## src/rtl/multicycle_cu.sv

```systemverilog
// multicycle_cu: control unit for a multi-cycle RV32 subset datapath
// (lw, sw, R-type ALU, I-type ALU, beq, jal) sharing one unified memory.
//
// Ports:
//   clk        rising-edge clock
//   rst        asynchronous active-high reset; forces FETCH, masks strobes
//   instr      instruction register contents (valid from DECODE onward)
//   zero       ALU result equals zero (branch condition)
//   mem_ready  memory completes the current access this cycle
//   pc_write   PC load enable
//   adr_src    memory address select (0 = PC, 1 = ALU result)
//   ir_write   instruction register load enable
//   mem_write  memory write strobe
//   reg_write  register file write strobe
//   illegal    one-cycle pulse in DECODE for an unrecognised opcode
//   result_src result mux select (00 ALUOut, 01 mem data, 10 ALU result)
//   alu_src_a  ALU A select (00 PC, 01 oldPC, 10 rs1)
//   alu_src_b  ALU B select (00 rs2, 01 imm, 10 const 4)
//   imm_src    immediate format select
//   alu_ctrl   ALU operation (000 add, 001 sub, 010 and, 011 or, 101 slt)
//   state      current FSM state (debug)
module multicycle_cu #(
  parameter int unsigned WIDTH = 32
) (
  input  logic             clk,
  input  logic             rst,
  input  logic [WIDTH-1:0] instr,
  input  logic             zero,
  input  logic             mem_ready,
  output logic             pc_write,
  output logic             adr_src,
  output logic             ir_write,
  output logic             mem_write,
  output logic             reg_write,
  output logic             illegal,
  output logic [1:0]       result_src,
  output logic [1:0]       alu_src_a,
  output logic [1:0]       alu_src_b,
  output logic [1:0]       imm_src,
  output logic [2:0]       alu_ctrl,
  output logic [3:0]       state
);

  typedef enum logic [3:0] {
    S_FETCH    = 4'd0,
    S_DECODE   = 4'd1,
    S_MEMADR   = 4'd2,
    S_MEMREAD  = 4'd3,
    S_MEMWB    = 4'd4,
    S_MEMWRITE = 4'd5,
    S_EXECUTER = 4'd6,
    S_EXECUTEI = 4'd7,
    S_ALUWB    = 4'd8,
    S_BEQ      = 4'd9,
    S_JAL      = 4'd10
  } state_t;

  localparam logic [6:0] OP_LW  = 7'b0000011;
  localparam logic [6:0] OP_SW  = 7'b0100011;
  localparam logic [6:0] OP_R   = 7'b0110011;
  localparam logic [6:0] OP_I   = 7'b0010011;
  localparam logic [6:0] OP_BEQ = 7'b1100011;
  localparam logic [6:0] OP_JAL = 7'b1101111;

  state_t     state_q, state_d;
  logic [6:0] opcode;
  logic [2:0] funct3;
  logic       is_lw, is_sw, is_r, is_i, is_beq, is_jal, is_known;

  logic       pc_update, branch, ir_wr;
  logic [1:0] alu_op;

  // Only opcode, funct3 and bit 30 steer control.
  logic       unused_instr_bits;
  assign unused_instr_bits = ^{instr[WIDTH-1:31], instr[29:15], instr[11:7]};

  assign opcode   = instr[6:0];
  assign funct3   = instr[14:12];
  assign is_lw    = (opcode == OP_LW);
  assign is_sw    = (opcode == OP_SW);
  assign is_r     = (opcode == OP_R);
  assign is_i     = (opcode == OP_I);
  assign is_beq   = (opcode == OP_BEQ);
  assign is_jal   = (opcode == OP_JAL);
  assign is_known = is_lw | is_sw | is_r | is_i | is_beq | is_jal;

  always_ff @(posedge clk or posedge rst) begin
    if (rst) state_q <= S_FETCH;
    else     state_q <= state_d;
  end

  always_comb begin
    state_d = S_FETCH;
    case (state_q)
      S_FETCH:    state_d = mem_ready ? S_DECODE : S_FETCH;
      S_DECODE: begin
        if (is_lw || is_sw) state_d = S_MEMADR;
        else if (is_r)      state_d = S_EXECUTER;
        else if (is_i)      state_d = S_EXECUTEI;
        else if (is_beq)    state_d = S_BEQ;
        else if (is_jal)    state_d = S_JAL;
        else                state_d = S_FETCH;
      end
      S_MEMADR: begin
        if (is_lw)      state_d = S_MEMREAD;
        else if (is_sw) state_d = S_MEMWRITE;
        else            state_d = S_FETCH;
      end
      S_MEMREAD:  state_d = mem_ready ? S_MEMWB : S_MEMREAD;
      S_MEMWRITE: state_d = mem_ready ? S_FETCH : S_MEMWRITE;
      S_EXECUTER: state_d = S_ALUWB;
      S_EXECUTEI: state_d = S_ALUWB;
      S_JAL:      state_d = S_ALUWB;
      S_MEMWB:    state_d = S_FETCH;
      S_ALUWB:    state_d = S_FETCH;
      S_BEQ:      state_d = S_FETCH;
      default:    state_d = S_FETCH;
    endcase
  end

  // Moore decode of the state register; FETCH is the only state whose
  // strobes also follow mem_ready, so a stall holds everything else steady.
  always_comb begin
    adr_src    = 1'b0;
    ir_wr      = 1'b0;
    mem_write  = 1'b0;
    reg_write  = 1'b0;
    pc_update  = 1'b0;
    branch     = 1'b0;
    result_src = 2'b00;
    alu_src_a  = 2'b00;
    alu_src_b  = 2'b00;
    alu_op     = 2'b00;
    case (state_q)
      S_FETCH: begin
        ir_wr      = mem_ready;
        pc_update  = mem_ready;
        alu_src_b  = 2'b10;
        result_src = 2'b10;
      end
      S_DECODE: begin
        alu_src_a = 2'b01;
        alu_src_b = 2'b01;
      end
      S_MEMADR: begin
        alu_src_a = 2'b10;
        alu_src_b = 2'b01;
      end
      S_MEMREAD:  adr_src = 1'b1;
      S_MEMWB: begin
        result_src = 2'b01;
        reg_write  = 1'b1;
      end
      S_MEMWRITE: begin
        adr_src   = 1'b1;
        mem_write = 1'b1;
      end
      S_EXECUTER: begin
        alu_src_a = 2'b10;
        alu_op    = 2'b10;
      end
      S_EXECUTEI: begin
        alu_src_a = 2'b10;
        alu_src_b = 2'b01;
        alu_op    = 2'b10;
      end
      S_ALUWB:    reg_write = 1'b1;
      S_BEQ: begin
        alu_src_a = 2'b10;
        alu_op    = 2'b01;
        branch    = 1'b1;
      end
      S_JAL: begin
        alu_src_a = 2'b01;
        alu_src_b = 2'b10;
        pc_update = 1'b1;
      end
      default: ;
    endcase
  end

  // FETCH strobes depend on mem_ready, so they are masked by rst directly
  // rather than relying on the state register alone.
  assign ir_write = ir_wr & ~rst;
  assign pc_write = (pc_update | (branch & zero)) & ~rst;
  assign illegal  = (state_q == S_DECODE) & ~is_known;
  assign state    = state_q;

  always_comb begin
    imm_src = 2'b00;
    if (is_sw)       imm_src = 2'b01;
    else if (is_beq) imm_src = 2'b10;
    else if (is_jal) imm_src = 2'b11;
  end

  // Subtract only for R-type (opcode[5]=1); addi with bit 30 set stays add.
  always_comb begin
    alu_ctrl = 3'b000;
    case (alu_op)
      2'b01: alu_ctrl = 3'b001;
      2'b10: begin
        case (funct3)
          3'b000:  alu_ctrl = (opcode[5] & instr[30]) ? 3'b001 : 3'b000;
          3'b010:  alu_ctrl = 3'b101;
          3'b110:  alu_ctrl = 3'b011;
          3'b111:  alu_ctrl = 3'b010;
          default: alu_ctrl = 3'b000;
        endcase
      end
      default: alu_ctrl = 3'b000;
    endcase
  end

endmodule

```

## config.mk

```make
export PLATFORM = asap7
export DESIGN_NAME = multicycle_cu
export DESIGN_NICKNAME = d
export VERILOG_FILES = /design/src/rtl/multicycle_cu.sv
export SDC_FILE = /design/constraint.sdc
export NUM_CORES = 1
export LEC_CHECK = 0
export BUFFER_PORTS_ARGS = -buffer_cell BUFx2_ASAP7_75t_R
export CAP_MARGIN = 5
export CORE_MARGIN = 1.2
export CORE_UTILIZATION = 41
export CORNER = TC
export DETAILED_ROUTE_END_ITERATION = 7
export PLACE_DENSITY_LB_ADDON = 0.15
export SLEW_MARGIN = 20
export SYNTH_ARGS = -nofsm -noshare
export SYNTH_HDL_FRONTEND = slang
export SYNTH_SLANG_ARGS = --single-unit
```

## constraint.sdc

```tcl
# times in ps, capacitances in fF
create_clock -name clk -period 270 [get_ports clk]
set_clock_uncertainty 20 [all_clocks]
set_input_delay 13.5 -clock clk [delete_from_list [all_inputs] [get_ports clk]]
set_output_delay 13.5 -clock clk [all_outputs]
set_load 1 [all_outputs]
```

==> out/metrics.csv, run 1 <==
stage,metric,value,unit
grt,All-Layer GR Usage,5.293,%
synth,cell area after technology mapping,9.229,µm²
final_layout,number of antenna repair diodes,0,
clock_tree,maximum level of the CTS H-tree,1,
hold_path,class of the tightest hold or removal check,in -> async,
detailed_routing,final wirelength,216,µm
floorplanning,die width,7.144,µm
grt,global-route wire length before repair,357,µm
synth,part of the Yosys area used for sequential elements,16.43,%
worst_setup_path,worst reg2reg path depth,6,
sta,maximum operating frequency,3.833,GHz
grt,total grt overflow,0,
clock_tree,clock tree root buffer cell,BUFx2_ASAP7_75t_R,
sta,setup violation total in the final timing report,0,
synth,Post-synth ARST share,100.0,%
grt,via count of the first global-routing pass,887,
synth,synth cell count leaders,"AO21x1_ASAP7_75t_R (12), AND3x1_ASAP7_75t_R (9), INVx1_ASAP7_75t_R (8)",
final_layout,number of flip-flops under the largest register name,4,
synth,cell types with the largest area share after synthesis,"DFFASRHQNx1_ASAP7_75t_R (16%), AO21x1_ASAP7_75t_R (11%), AND3x1_ASAP7_75t_R (8.5%)",
power,power per cell area,4378,nW/µm²
detailed_routing,Starting DRT DRC Count,5,
final_layout,layout cell share with drive strength beyond 1,61.94,%
clock_tree,number of clock buffers inserted by TritonCTS,3,
clock_tree,later-pin clock latency in the skew report,34,ps
clock_tree,clock tree from TritonCTS,built,
final_layout,Synth-to-Final Area Change,51.98,%
sta,Worst Max-Slew Pin Slew,43.16,ps
synth,library cell with the highest instance count after synthesis,AO21x1_ASAP7_75t_R,
synth,cell taking the most area after synthesis,DFFASRHQNx1_ASAP7_75t_R,
floorplanning,floorplan die area,51.04,µm²
detailed_routing,drt drc,0,
synth,mean area per synthesized cell,0.1154,µm²
power,Static Leakage,15.19,nW
sta,share of the cycle needed by the critical path after routing,96.62,%
grt,largest net degree at the start of global routing,10,
placement,GP Congestion,0.5051,
placement,detailed placement HPWL,178.9,µm
clock_tree,clock tree sinks,4,
placement,IO Port Bufs,35,
detailed_routing,TritonRoute pass-1 iters,2,
sta,max-slew violation total from the final report,0,
sta,count of endpoints failing hold in the final timing report,0,
worst_setup_path,"Req. time, crit path",237,ps
floorplanning,I/O pin count,57,
power,"IR drop worst, VDD",1915,µV
detailed_routing,"antenna viol nets, final",0,
run_status,run status,finished clean,
sta,remaining max-slew budget at the tightest pin,86.51,%
final_layout,"final std cell area, no fill",14.03,µm²
synth,Yosys reg bits,4,
final_layout,number of nets in the finished design,172,
floorplanning,Std-Cell Rows,17,
floorplanning,Die Span Y,7.144,µm
floorplanning,initial core utilization,42.80,%
placement,dpl cell area,12.50,µm²
sta,minimum clock period,260.9,ps
synth,Mapped Cells,80,
synth,most used flip-flop cell after synthesis,DFFASRHQNx1_ASAP7_75t_R,
worst_setup_path,data arrival time of the critical path,227,ps
sta,unrepaired setup endpoints after global routing,true,
worst_setup_path,critical path type,reg -> out,
job,maximum capacitance violations,0,
detailed_routing,total number of vias,925,
worst_setup_path,startpoint kind of the worst setup timing path,flip-flop,
synth,post-synth cell types,28,
clock_tree,maximum buffer depth of the clock tree,2,
worst_setup_path,Worst setup EP type,primary output,
detailed_routing,mean number of vias per cell,5.506,
synth,yosys warns,1,
detailed_routing,DR WL/cell,1.286,µm
worst_setup_path,maximum fanout along the worst path,7,
power,total power after layout,61.40,µW
synth,top cell type's share of synthesized area,16.43,%
floorplanning,placeable core region,21.56,µm²
clock_tree,clock transition at the registers of the reported paths,9,ps
==> what timing repair did <==
action	4_1_cts	5_1_grt
resized for setup	1	4
hold buffers	4	0
hold endpoints to repair	6	0
pin swaps	0	1
setup buffers	4	6
setup endpoints to repair	5	2
==> path summary, 6_finish.rpt <==
check / start / endpoint / slack, ps
max in group asynchronous: rst / state[0]$_DFF_PP0_ / 216
setup reg to reg: state[2]$_DFF_PP0_ / state[0]$_DFF_PP0_ / 20
setup / recovery: state[1]$_DFF_PP0_ / pc_write / 9
hold reg to reg: state[1]$_DFF_PP0_ / state[3]$_DFF_PP0_ / 90
min in group clk: instr[1] / state[3]$_DFF_PP0_ / 8
hold / removal: rst / state[3]$_DFF_PP0_ / 2
==> cell usage in the layout (no fill, tap or decap), drive strengths merged <==
cell type	synthesis	final
AND4	7	7
AND5	1	1
AND3	9	9
NOR2	1	1
XNOR2	3	3
OR4	1	1
TIEHI	1	4
INV	11	11
AO22	2	2
DFFASRHQN	4	4
AO221	1	1
OR3	3	3
AO32	1	1
AND2	11	11
OAI21	1	1
AO21	12	12
NAND2	4	4
OA211	3	3
BUF	4	55
==> power breakdown <==
part | leakage (nW) | total (mW) | internal, mW | switching, mW
clock network | 0.205 | 0.0174 | 0.0111 | 0.00629
logic | 14.4 | 0.0324 | 0.0179 | 0.0145
registers | 0.590 | 0.0115 | 0.0113 | 0.000267
total | 15.2 | 0.0614 | 0.0403 | 0.0211
==> through the flow <==
stage	hold WS (ps)	setup TNS (ps)	utilization, %	setup WS [ps]	std cells
2_1_floorplan	-16.51	0	-	26.19	83
3_3_place_gp	2.106	0	57.94	14.78	151
3_5_place_dp	2.486	0	57.94	15.77	151
5_1_grt	1.716	-0.2319	65.04	-0.2319	168
6_report	1.603	0	65.04	9.126	168
4_1_cts	1.806	0	62.07	0.4666	162
==> cell families after synthesis <==
kind of cell,synth area share (%)
and+or+nand+nor,39.97
AOI/OAI and AO/OA,22.43
buffers and inverters,15.48
DFF,16.43
xor gates and xnor gates,5.213
other,0.4739
==> critical path: stages, from the launching register on <==
cell	delay, ps
DFFASRHQNx1_ASAP7_75t_R	56
BUFx6f_ASAP7_75t_R	25
AND4x2_ASAP7_75t_R	41
AND2x4_ASAP7_75t_R	21
AO21x1_ASAP7_75t_R	14
AND2x2_ASAP7_75t_R	19
BUFx3_ASAP7_75t_R	16
==> per-layer routing <==
metal | GRT usage (%) | up-vias | wire (µm)
M1 | - | 388 | -
M2 | 10.70 | 461 | 78
M3 | 9.527 | 60 | 100
M4 | 2.975 | 16 | 23
M5 | 2.971 | 0 | 13
M6 | 0 | 0 | 0
M7 | 0 | - | 0
==> final cells by class <==
type / instances / area [µm²]
multi-input combinational: 60 / 6.313
timing repair buffer: 52 / 4.112
tap: 34 / 0.9914
fill: 149 / 7.538
tie: 4 / 0.1750
clock buffer: 3 / 0.2187
inverter: 11 / 0.6998
sequential: 4 / 1.516
No activity file was read; power rests on OpenSTA's default activity.
==> inputs of run 2 (changes only) <==
CAP_MARGIN = 20   (was 5)
CORE_UTILIZATION = 44   (was 41)
clock period = 310 ps   (was 270 ps; I/O delays follow)
==> run 2 against run 1 <==
First-iteration DRC count grew to 5.6 times the previous value. Sequential share of layout area is 1.1 points higher. Worst setup slack better by 5.2 ps. Hold slack better by 1.8 ps. Largest power group unchanged.
==> out/metrics.csv, run 2 (synthesis results as in run 1) <==
stage,metric,value,unit,change
run_status,run status,finished clean,,unchanged
worst_setup_path,Worst setup EP type,primary output,,unchanged
detailed_routing,TritonRoute pass-1 iters,3,,was 2
floorplanning,I/O pin count,57,,unchanged
final_layout,most frequent cells in the layout,"BUFx2_ASAP7_75t_R (42), AO21x1_ASAP7_75t_R (12), AND3x1_ASAP7_75t_R (9), INVx1_ASAP7_75t_R (8), AND2x2_ASAP7_75t_R (7)",,"was BUFx2_ASAP7_75t_R (41), AO21x1_ASAP7_75t_R (12), BUFx3_ASAP7_75t_R (12), INVx1_ASAP7_75t_R (8), AND3x1_ASAP7_75t_R (8)"
clock_tree,maximum buffer depth of the clock tree,2,,unchanged
detailed_routing,drt drc,0,,unchanged
grt,largest net degree at the start of global routing,12,,was 10
floorplanning,die width,6.979,µm,was 7.144 µm
clock_tree,clock transition at the registers of the reported paths,9,ps,about the same
placement,GP Congestion,0.4678,,was 0.5051
sta,final total negative setup slack,0,ps,unchanged
worst_setup_path,maximum fanout along the worst path,8,,was 7
clock_tree,later-pin clock latency in the skew report,34,ps,about the same
sta,unrepaired setup endpoints after global routing,false,,was true
worst_setup_path,worst reg2reg path depth,5,,was 6
clock_tree,"Setup Fix Bufs, Post-CTS",0,,was 4
placement,pre-CTS worst setup slack,42.37,ps,was 15.77 ps
worst_setup_path,startpoint of the worst register-to-register path,state[0]$_DFF_PP0_,,was state[2]$_DFF_PP0_
final_layout,most common library cell in the layout ignoring fill and taps,BUFx2_ASAP7_75t_R,,unchanged
floorplanning,Die Span Y,6.979,µm,was 7.144 µm
clock_tree,clock tree root buffer cell,BUFx2_ASAP7_75t_R,,unchanged
final_layout,number of flip-flops under the largest register name,4,,unchanged
worst_setup_path,category of cells accounting for the largest share of critical-path delay,flip-flops,,was simple AND/OR/NAND/NOR gates
worst_setup_path,termination of the worst setup path,alu_ctrl[0],,was pc_write
worst_setup_path,Critical Path Source,state[1]$_DFF_PP0_,,unchanged
worst_setup_path,CP bufs+invs,2,,unchanged
floorplanning,Std-Cell Rows,16,,was 17
clock_tree,clock tree sinks,4,,unchanged
grt,All-Layer GR Usage,5.487,%,was 5.293%
floorplanning,placeable core region,19.60,µm²,was 21.56 µm²
final_layout,"final std cell area, no fill",12.71,µm²,was 14.03 µm²
worst_setup_path,capture point of the worst reg-to-reg path,state[0]$_DFF_PP0_,,unchanged
floorplanning,initial core utilization,47.10,%,was 42.80%
final_layout,layout cell share with drive strength beyond 1,57.38,%,was 61.94%
sta,maximum operating frequency,3.382,GHz,
hold_path,class of the tightest hold or removal check,in -> async,,unchanged
placement,detailed placement HPWL,180.2,µm,was 178.9 µm
grt,via count of the first global-routing pass,906,,was 887
sta,Worst Max-Slew Pin Slew,103.9,ps,was 43.16 ps
worst_setup_path,cell-by-cell trace of the critical path,INVx6 -> AND3x1 -> OA211x2 -> AO21x1 -> BUFx2,,was BUFx6f -> AND4x2 -> AND2x4 -> AO21x1 -> AND2x2 -> BUFx3
detailed_routing,total number of vias,910,,was 925
final_layout,flip-flop and latch area,1.516,µm²,unchanged
power,Static Leakage,12.32,nW,was 15.19 nW
sta,setup violation total in the final timing report,0,,unchanged
grt,total grt overflow,0,,unchanged
worst_setup_path,startpoint kind of the worst setup timing path,flip-flop,,unchanged
placement,dpl cell area,12.20,µm²,was 12.50 µm²
sta,final setup slack of the worst path,14.32,ps,was 9.126 ps
worst_setup_path,critical path type,reg -> out,,unchanged
detailed_routing,"antenna viol nets, final",0,,unchanged
sta,minimum clock period,295.7,ps,
worst_setup_path,logic depth of the worst setup path including buffers,5,,was 6
detailed_routing,Starting DRT DRC Count,28,,was 5
placement,IO Port Bufs,35,,unchanged
sta,share of the cycle needed by the critical path after routing,95.38,%,
grt,global-route wire length before repair,361,µm,was 357 µm
power,"IR drop worst, VDD",1874,µV,was 1915 µV
worst_setup_path,data arrival time of the critical path,260,ps,was 227 ps
sta,max-slew violation total from the final report,0,,unchanged
final_layout,number of fillers in the final layout,133,,was 149
final_layout,number of nets in the finished design,160,,was 172
sta,WHS,3.407,ps,was 1.603 ps
final_layout,number of antenna repair diodes,0,,unchanged
placement,cell count after placement,147,,was 151
detailed_routing,DR WL/cell,1.357,µm,was 1.286 µm
worst_setup_path,FF-to-FF setup slack,40,ps,was 20 ps
final_layout,final standard cell count with taps included and fillers excluded,154,,was 168
detailed_routing,final wirelength,209,µm,was 216 µm
worst_setup_path,slowest cell delay on critical path,96,ps,was 56 ps
worst_setup_path,"Req. time, crit path",275,ps,was 237 ps
sta,remaining max-slew budget at the tightest pin,67.53,%,was 86.51%
clock_tree,number of clock buffers inserted by TritonCTS,3,,unchanged
power,power per cell area,4047,nW/µm²,was 4378 nW/µm²
worst_setup_path,highest-delay cell along the critical path,DFFASRHQNx1_ASAP7_75t_R,,unchanged
clock_tree,maximum level of the CTS H-tree,1,,unchanged
final_layout,Synth-to-Final Area Change,37.76,%,was 51.98%
clock_tree,clock tree from TritonCTS,built,,unchanged
final_layout,area occupied by multi-input gates,6.240,µm²,was 6.313 µm²
job,maximum capacitance violations,0,,unchanged
detailed_routing,mean number of vias per cell,5.909,,was 5.506
floorplanning,floorplan die area,48.71,µm²,was 51.04 µm²
sta,count of endpoints failing hold in the final timing report,0,,unchanged
==> run 2: changes by cell type in the layout (fill, tap and decap cells not counted), sizes merged <==
cell	delta
BUF	-12
==> run 2: worst min path at each step <==
stage / slack (ps) / start / to / cells after the start
after detailed placement: 4 / rst / state[1]$_DFF_PP0_ / 2
after global routing: 4 / rst / state[2]$_DFF_PP0_ / 4
after floorplan: -15 / rst / state[0]$_DFF_PP0_ / 1
after CTS: 3 / rst / state[2]$_DFF_PP0_ / 4
final: 3 / rst / state[1]$_DFF_PP0_ / 4
after global placement: 4 / rst / state[1]$_DFF_PP0_ / 2
==> run 2: metal layers <==
layer | share of wire (%) | global-route usage [%] | routed length (µm) | up-vias
M5 | 7.2 | 3.397 | 15 | 0
M4 | 12 | 2.971 | 25 | 18
M1 | - | - | - | 364
M2 | 33 | 10.02 | 69 | 474
M7 | 0 | 0 | 0 | -
M6 | 0 | 0 | 0 | 0
M3 | 47 | 10.61 | 98 | 54
==> run 2: repair_timing <==
item / 4_1_cts / 5_1_grt
hold buffers: 4 / 0
endpoints found under the hold margin: 6 / 0
gates resized for setup: 0 / 0
==> run 2: final cells by class <==
| class | count | area share (%) |
|---|---|---|
| tie | 4 | 1.376 |
| sequential | 4 | 11.93 |
| clock buffer | 3 | 1.720 |
| tap | 32 | 7.339 |
| inverter | 11 | 5.505 |
| timing repair buffer | 40 | 23.05 |
| multi-input combinational | 60 | 49.08 |
==> run 2: where the power goes <==
| part | switching (mW) | total [mW] | internal [mW] |
|---|---|---|---|
| Clock | 0.00556 | 0.0153 | 0.00971 |
| Sequential | 0.00187 | 0.0117 | 0.00983 |
| Combinational | 0.0105 | 0.0245 | 0.0139 |
| Total | 0.0180 | 0.0515 | 0.0335 |
==> run 2: metrics by stage <==
stage                     power [mW]  utilization [%]
after floorplan              0.02774                -
after global placement       0.03542            62.28
after detailed placement     0.03561            62.28
after CTS                    0.05179            64.88
after global routing         0.05473            64.88
final                        0.05145            64.88
==> run 2: worst register-to-register path, stage delays in order (launching register included) <==
cell and delay (ps):
DFFASRHQNx1_ASAP7_75t_R 96, INVx8_ASAP7_75t_R 21, AND4x2_ASAP7_75t_R 44, AND4x1_ASAP7_75t_R 37
AO21x1_ASAP7_75t_R 20, OR3x2_ASAP7_75t_R 16
==> inputs of run 3 (changes only) <==
HOLD_SLACK_MARGIN = 12.0   (was not set)
==> run 3 against run 2 <==
Fmax up 0.31%. Clock-buffer cell count unchanged. Hold slack better by 10 ps. Sequential share of layout area down 0.27 points. Worst setup slack better by 0.93 ps. Critical path depth unchanged. Power up 0.89%. Sequential power about the same. Non-clock buffer count up 4. Final area up 2.3%.
==> out/metrics.csv, run 3 (synthesis results as in run 1) <==
stage,metric,value,unit,change
detailed_routing,TritonRoute pass-1 iters,2,,was 3
worst_setup_path,maximum fanout along the worst path,8,,unchanged
worst_setup_path,startpoint of the worst register-to-register path,state[0]$_DFF_PP0_,,unchanged
grt,All-Layer GR Usage,5.634,%,was 5.487%
worst_setup_path,FF-to-FF setup slack,29,ps,was 40 ps
floorplanning,Std-Cell Rows,16,,unchanged
detailed_routing,mean number of vias per cell,5.880,,was 5.909
grt,via count of the first global-routing pass,928,,was 906
final_layout,layout cell share with drive strength beyond 1,58.73,%,was 57.38%
grt,total grt overflow,0,,unchanged
power,switching portion of total power,34.73,%,was 34.91%
worst_setup_path,worst reg2reg path depth,5,,unchanged
sta,max-slew violation total from the final report,0,,unchanged
run_status,run status,finished clean,,unchanged
power,"IR drop worst, VDD",1885,µV,was 1874 µV
final_layout,number of antenna repair diodes,0,,unchanged
sta,setup violation total in the final timing report,0,,unchanged
grt,largest net degree at the start of global routing,12,,unchanged
sta,Worst Max-Slew Pin Slew,104.0,ps,was 103.9 ps
floorplanning,placeable core region,19.60,µm²,unchanged
clock_tree,maximum level of the CTS H-tree,1,,unchanged
power,net switching power of the design,18.03,µW,was 17.96 µW
final_layout,final core utilization,66.37,%,was 64.88%
final_layout,number of fillers in the final layout,137,,was 133
clock_tree,clock transition at the registers of the reported paths,9,ps,about the same
sta,remaining max-slew budget at the tightest pin,67.51,%,was 67.53%
floorplanning,I/O pin count,57,,unchanged
clock_tree,maximum buffer depth of the clock tree,2,,unchanged
detailed_routing,final wirelength,214,µm,was 209 µm
worst_setup_path,startpoint kind of the worst setup timing path,flip-flop,,unchanged
floorplanning,initial core utilization,47.10,%,unchanged
placement,GP Congestion,0.4678,,unchanged
power,total power after layout,51.91,µW,was 51.45 µW
clock_tree,clock tree sinks,4,,unchanged
power,Reg power frac,22.6,%,was 22.7%
worst_setup_path,data arrival time of the critical path,259,ps,was 260 ps
worst_setup_path,Worst setup EP type,primary output,,unchanged
hold_path,class of the tightest hold or removal check,in -> reg,,was in -> async
placement,dpl cell area,12.20,µm²,unchanged
worst_setup_path,critical path type,reg -> out,,unchanged
detailed_routing,DR WL/cell,1.354,µm,was 1.357 µm
grt,global-route wire length before repair,371,µm,was 361 µm
clock_tree,"Gates resized, CTS repair",0,,unchanged
clock_tree,"Setup Fix Bufs, Post-CTS",0,,unchanged
clock_tree,later-pin clock latency in the skew report,33,ps,was 34 ps
final_layout,number of nets in the finished design,164,,was 160
detailed_routing,total number of vias,929,,was 910
sta,unrepaired setup endpoints after global routing,false,,unchanged
worst_setup_path,termination of the worst setup path,alu_ctrl[0],,unchanged
sta,maximum operating frequency,3.393,GHz,was 3.382 GHz
clock_tree,clock tree root buffer cell,BUFx2_ASAP7_75t_R,,unchanged
power,cell internal power dissipation,33.87,µW,was 33.48 µW
sta,count of endpoints failing hold in the final timing report,0,,unchanged
sta,share of the cycle needed by the critical path after routing,95.08,%,was 95.38%
final_layout,number of flip-flops under the largest register name,4,,unchanged
clock_tree,clock tree from TritonCTS,built,,unchanged
worst_setup_path,Critical Path Source,state[1]$_DFF_PP0_,,unchanged
final_layout,Synth-to-Final Area Change,40.92,%,was 37.76%
worst_setup_path,capture point of the worst reg-to-reg path,state[2]$_DFF_PP0_,,was state[0]$_DFF_PP0_
power,combinational group share of total power,48.2,%,was 47.6%
floorplanning,die width,6.979,µm,unchanged
job,maximum capacitance violations,0,,unchanged
power,Static Leakage,12.72,nW,was 12.32 nW
power,power per cell area,3992,nW/µm²,was 4047 nW/µm²
final_layout,"final std cell area, no fill",13.01,µm²,was 12.71 µm²
detailed_routing,Starting DRT DRC Count,28,,unchanged
detailed_routing,drt drc,0,,unchanged
final_layout,most common library cell in the layout ignoring fill and taps,BUFx2_ASAP7_75t_R,,unchanged
power,share of power burned in the clock network,29.3,%,was 29.7%
sta,minimum clock period,294.8,ps,was 295.7 ps
floorplanning,floorplan die area,48.71,µm²,unchanged
sta,final total negative setup slack,0,ps,unchanged
placement,IO Port Bufs,35,,unchanged
placement,detailed placement HPWL,180.2,µm,unchanged
floorplanning,Die Span Y,6.979,µm,unchanged
worst_setup_path,"Req. time, crit path",275,ps,about the same
final_layout,most frequent cells in the layout,"BUFx2_ASAP7_75t_R (46), AO21x1_ASAP7_75t_R (12), AND3x1_ASAP7_75t_R (9), INVx1_ASAP7_75t_R (8), AND2x2_ASAP7_75t_R (7)",,"was BUFx2_ASAP7_75t_R (42), AO21x1_ASAP7_75t_R (12), AND3x1_ASAP7_75t_R (9), INVx1_ASAP7_75t_R (8), AND2x2_ASAP7_75t_R (7)"
detailed_routing,"antenna viol nets, final",0,,unchanged
clock_tree,hold buffer count at cts,8,,was 4
clock_tree,number of clock buffers inserted by TritonCTS,3,,unchanged
## run 3: cell types whose count changed in the layout (fill, tap and decap cells not counted)
cell and change:
BUFx2_ASAP7_75t_R +4
## run 3: worst min path at each step
stage,from,end,slack (ps),depth (start not counted)
3_3_place_gp,rst,state[1]$_DFF_PP0_,4,2
6_report,instr[6],state[1]$_DFF_PP0_,14,4
2_1_floorplan,rst,state[0]$_DFF_PP0_,-15,1
3_5_place_dp,rst,state[1]$_DFF_PP0_,4,2
4_1_cts,instr[6],state[1]$_DFF_PP0_,13,4
5_1_grt,instr[6],state[1]$_DFF_PP0_,14,4
## run 3: power groups by stage
stage | logic (mW) | registers, mW | clock network (mW)
final | 0.0250 | 0.0117 | 0.0152
after global routing | 0.0266 | 0.0118 | 0.0170
after CTS | 0.0251 | 0.0117 | 0.0154
after detailed placement | 0.0238 | 0.0118 | 0
after global placement | 0.0236 | 0.0118 | 0
after floorplan | 0.0174 | 0.0104 | 0
## run 3: routing by layer
layer / wire, µm / part of all wire, % / GRT usage [%] / vias to the layer above
M1: - / - / - / 372
M2: 73 / 34 / 10.32 / 475
M3: 101 / 47 / 11.13 / 64
M4: 24 / 11 / 2.801 / 18
M5: 15 / 7.0 / 3.397 / 0
M6: 0 / 0 / 0 / 0
M7: 0 / 0 / 0 / -
## run 3: area by class of cell
class | instances | area [µm²] | share of cell area [%]
Clock buffer | 3 | 0.2187 | 1.682
Multi-Input combinational cell | 60 | 6.240 | 47.98
Timing Repair Buffer | 44 | 3.222 | 24.78
Tap cell | 32 | 0.9331 | 7.175
Sequential cell | 4 | 1.516 | 11.66
Inverter | 11 | 0.6998 | 5.381
Tie cell | 4 | 0.1750 | 1.345
## run 3: through the flow
step | hold WS [ps] | std cells | setup slack [ps]
6_report | 13.69 | 158 | 15.24
5_1_grt | 14.18 | 158 | 6.975
4_1_cts | 13.22 | 158 | 15.12
3_5_place_dp | 4.255 | 147 | 42.37
3_3_place_gp | 3.790 | 147 | 43.90
2_1_floorplan | -14.51 | 83 | 66.19
## run 3: critical path, stage by stage (launching register included)
cell                     delay (ps)
DFFASRHQNx1_ASAP7_75t_R          96
INVx6_ASAP7_75t_R                19
AND3x1_ASAP7_75t_R               28
OA211x2_ASAP7_75t_R              39
AO21x1_ASAP7_75t_R               22
BUFx2_ASAP7_75t_R                20
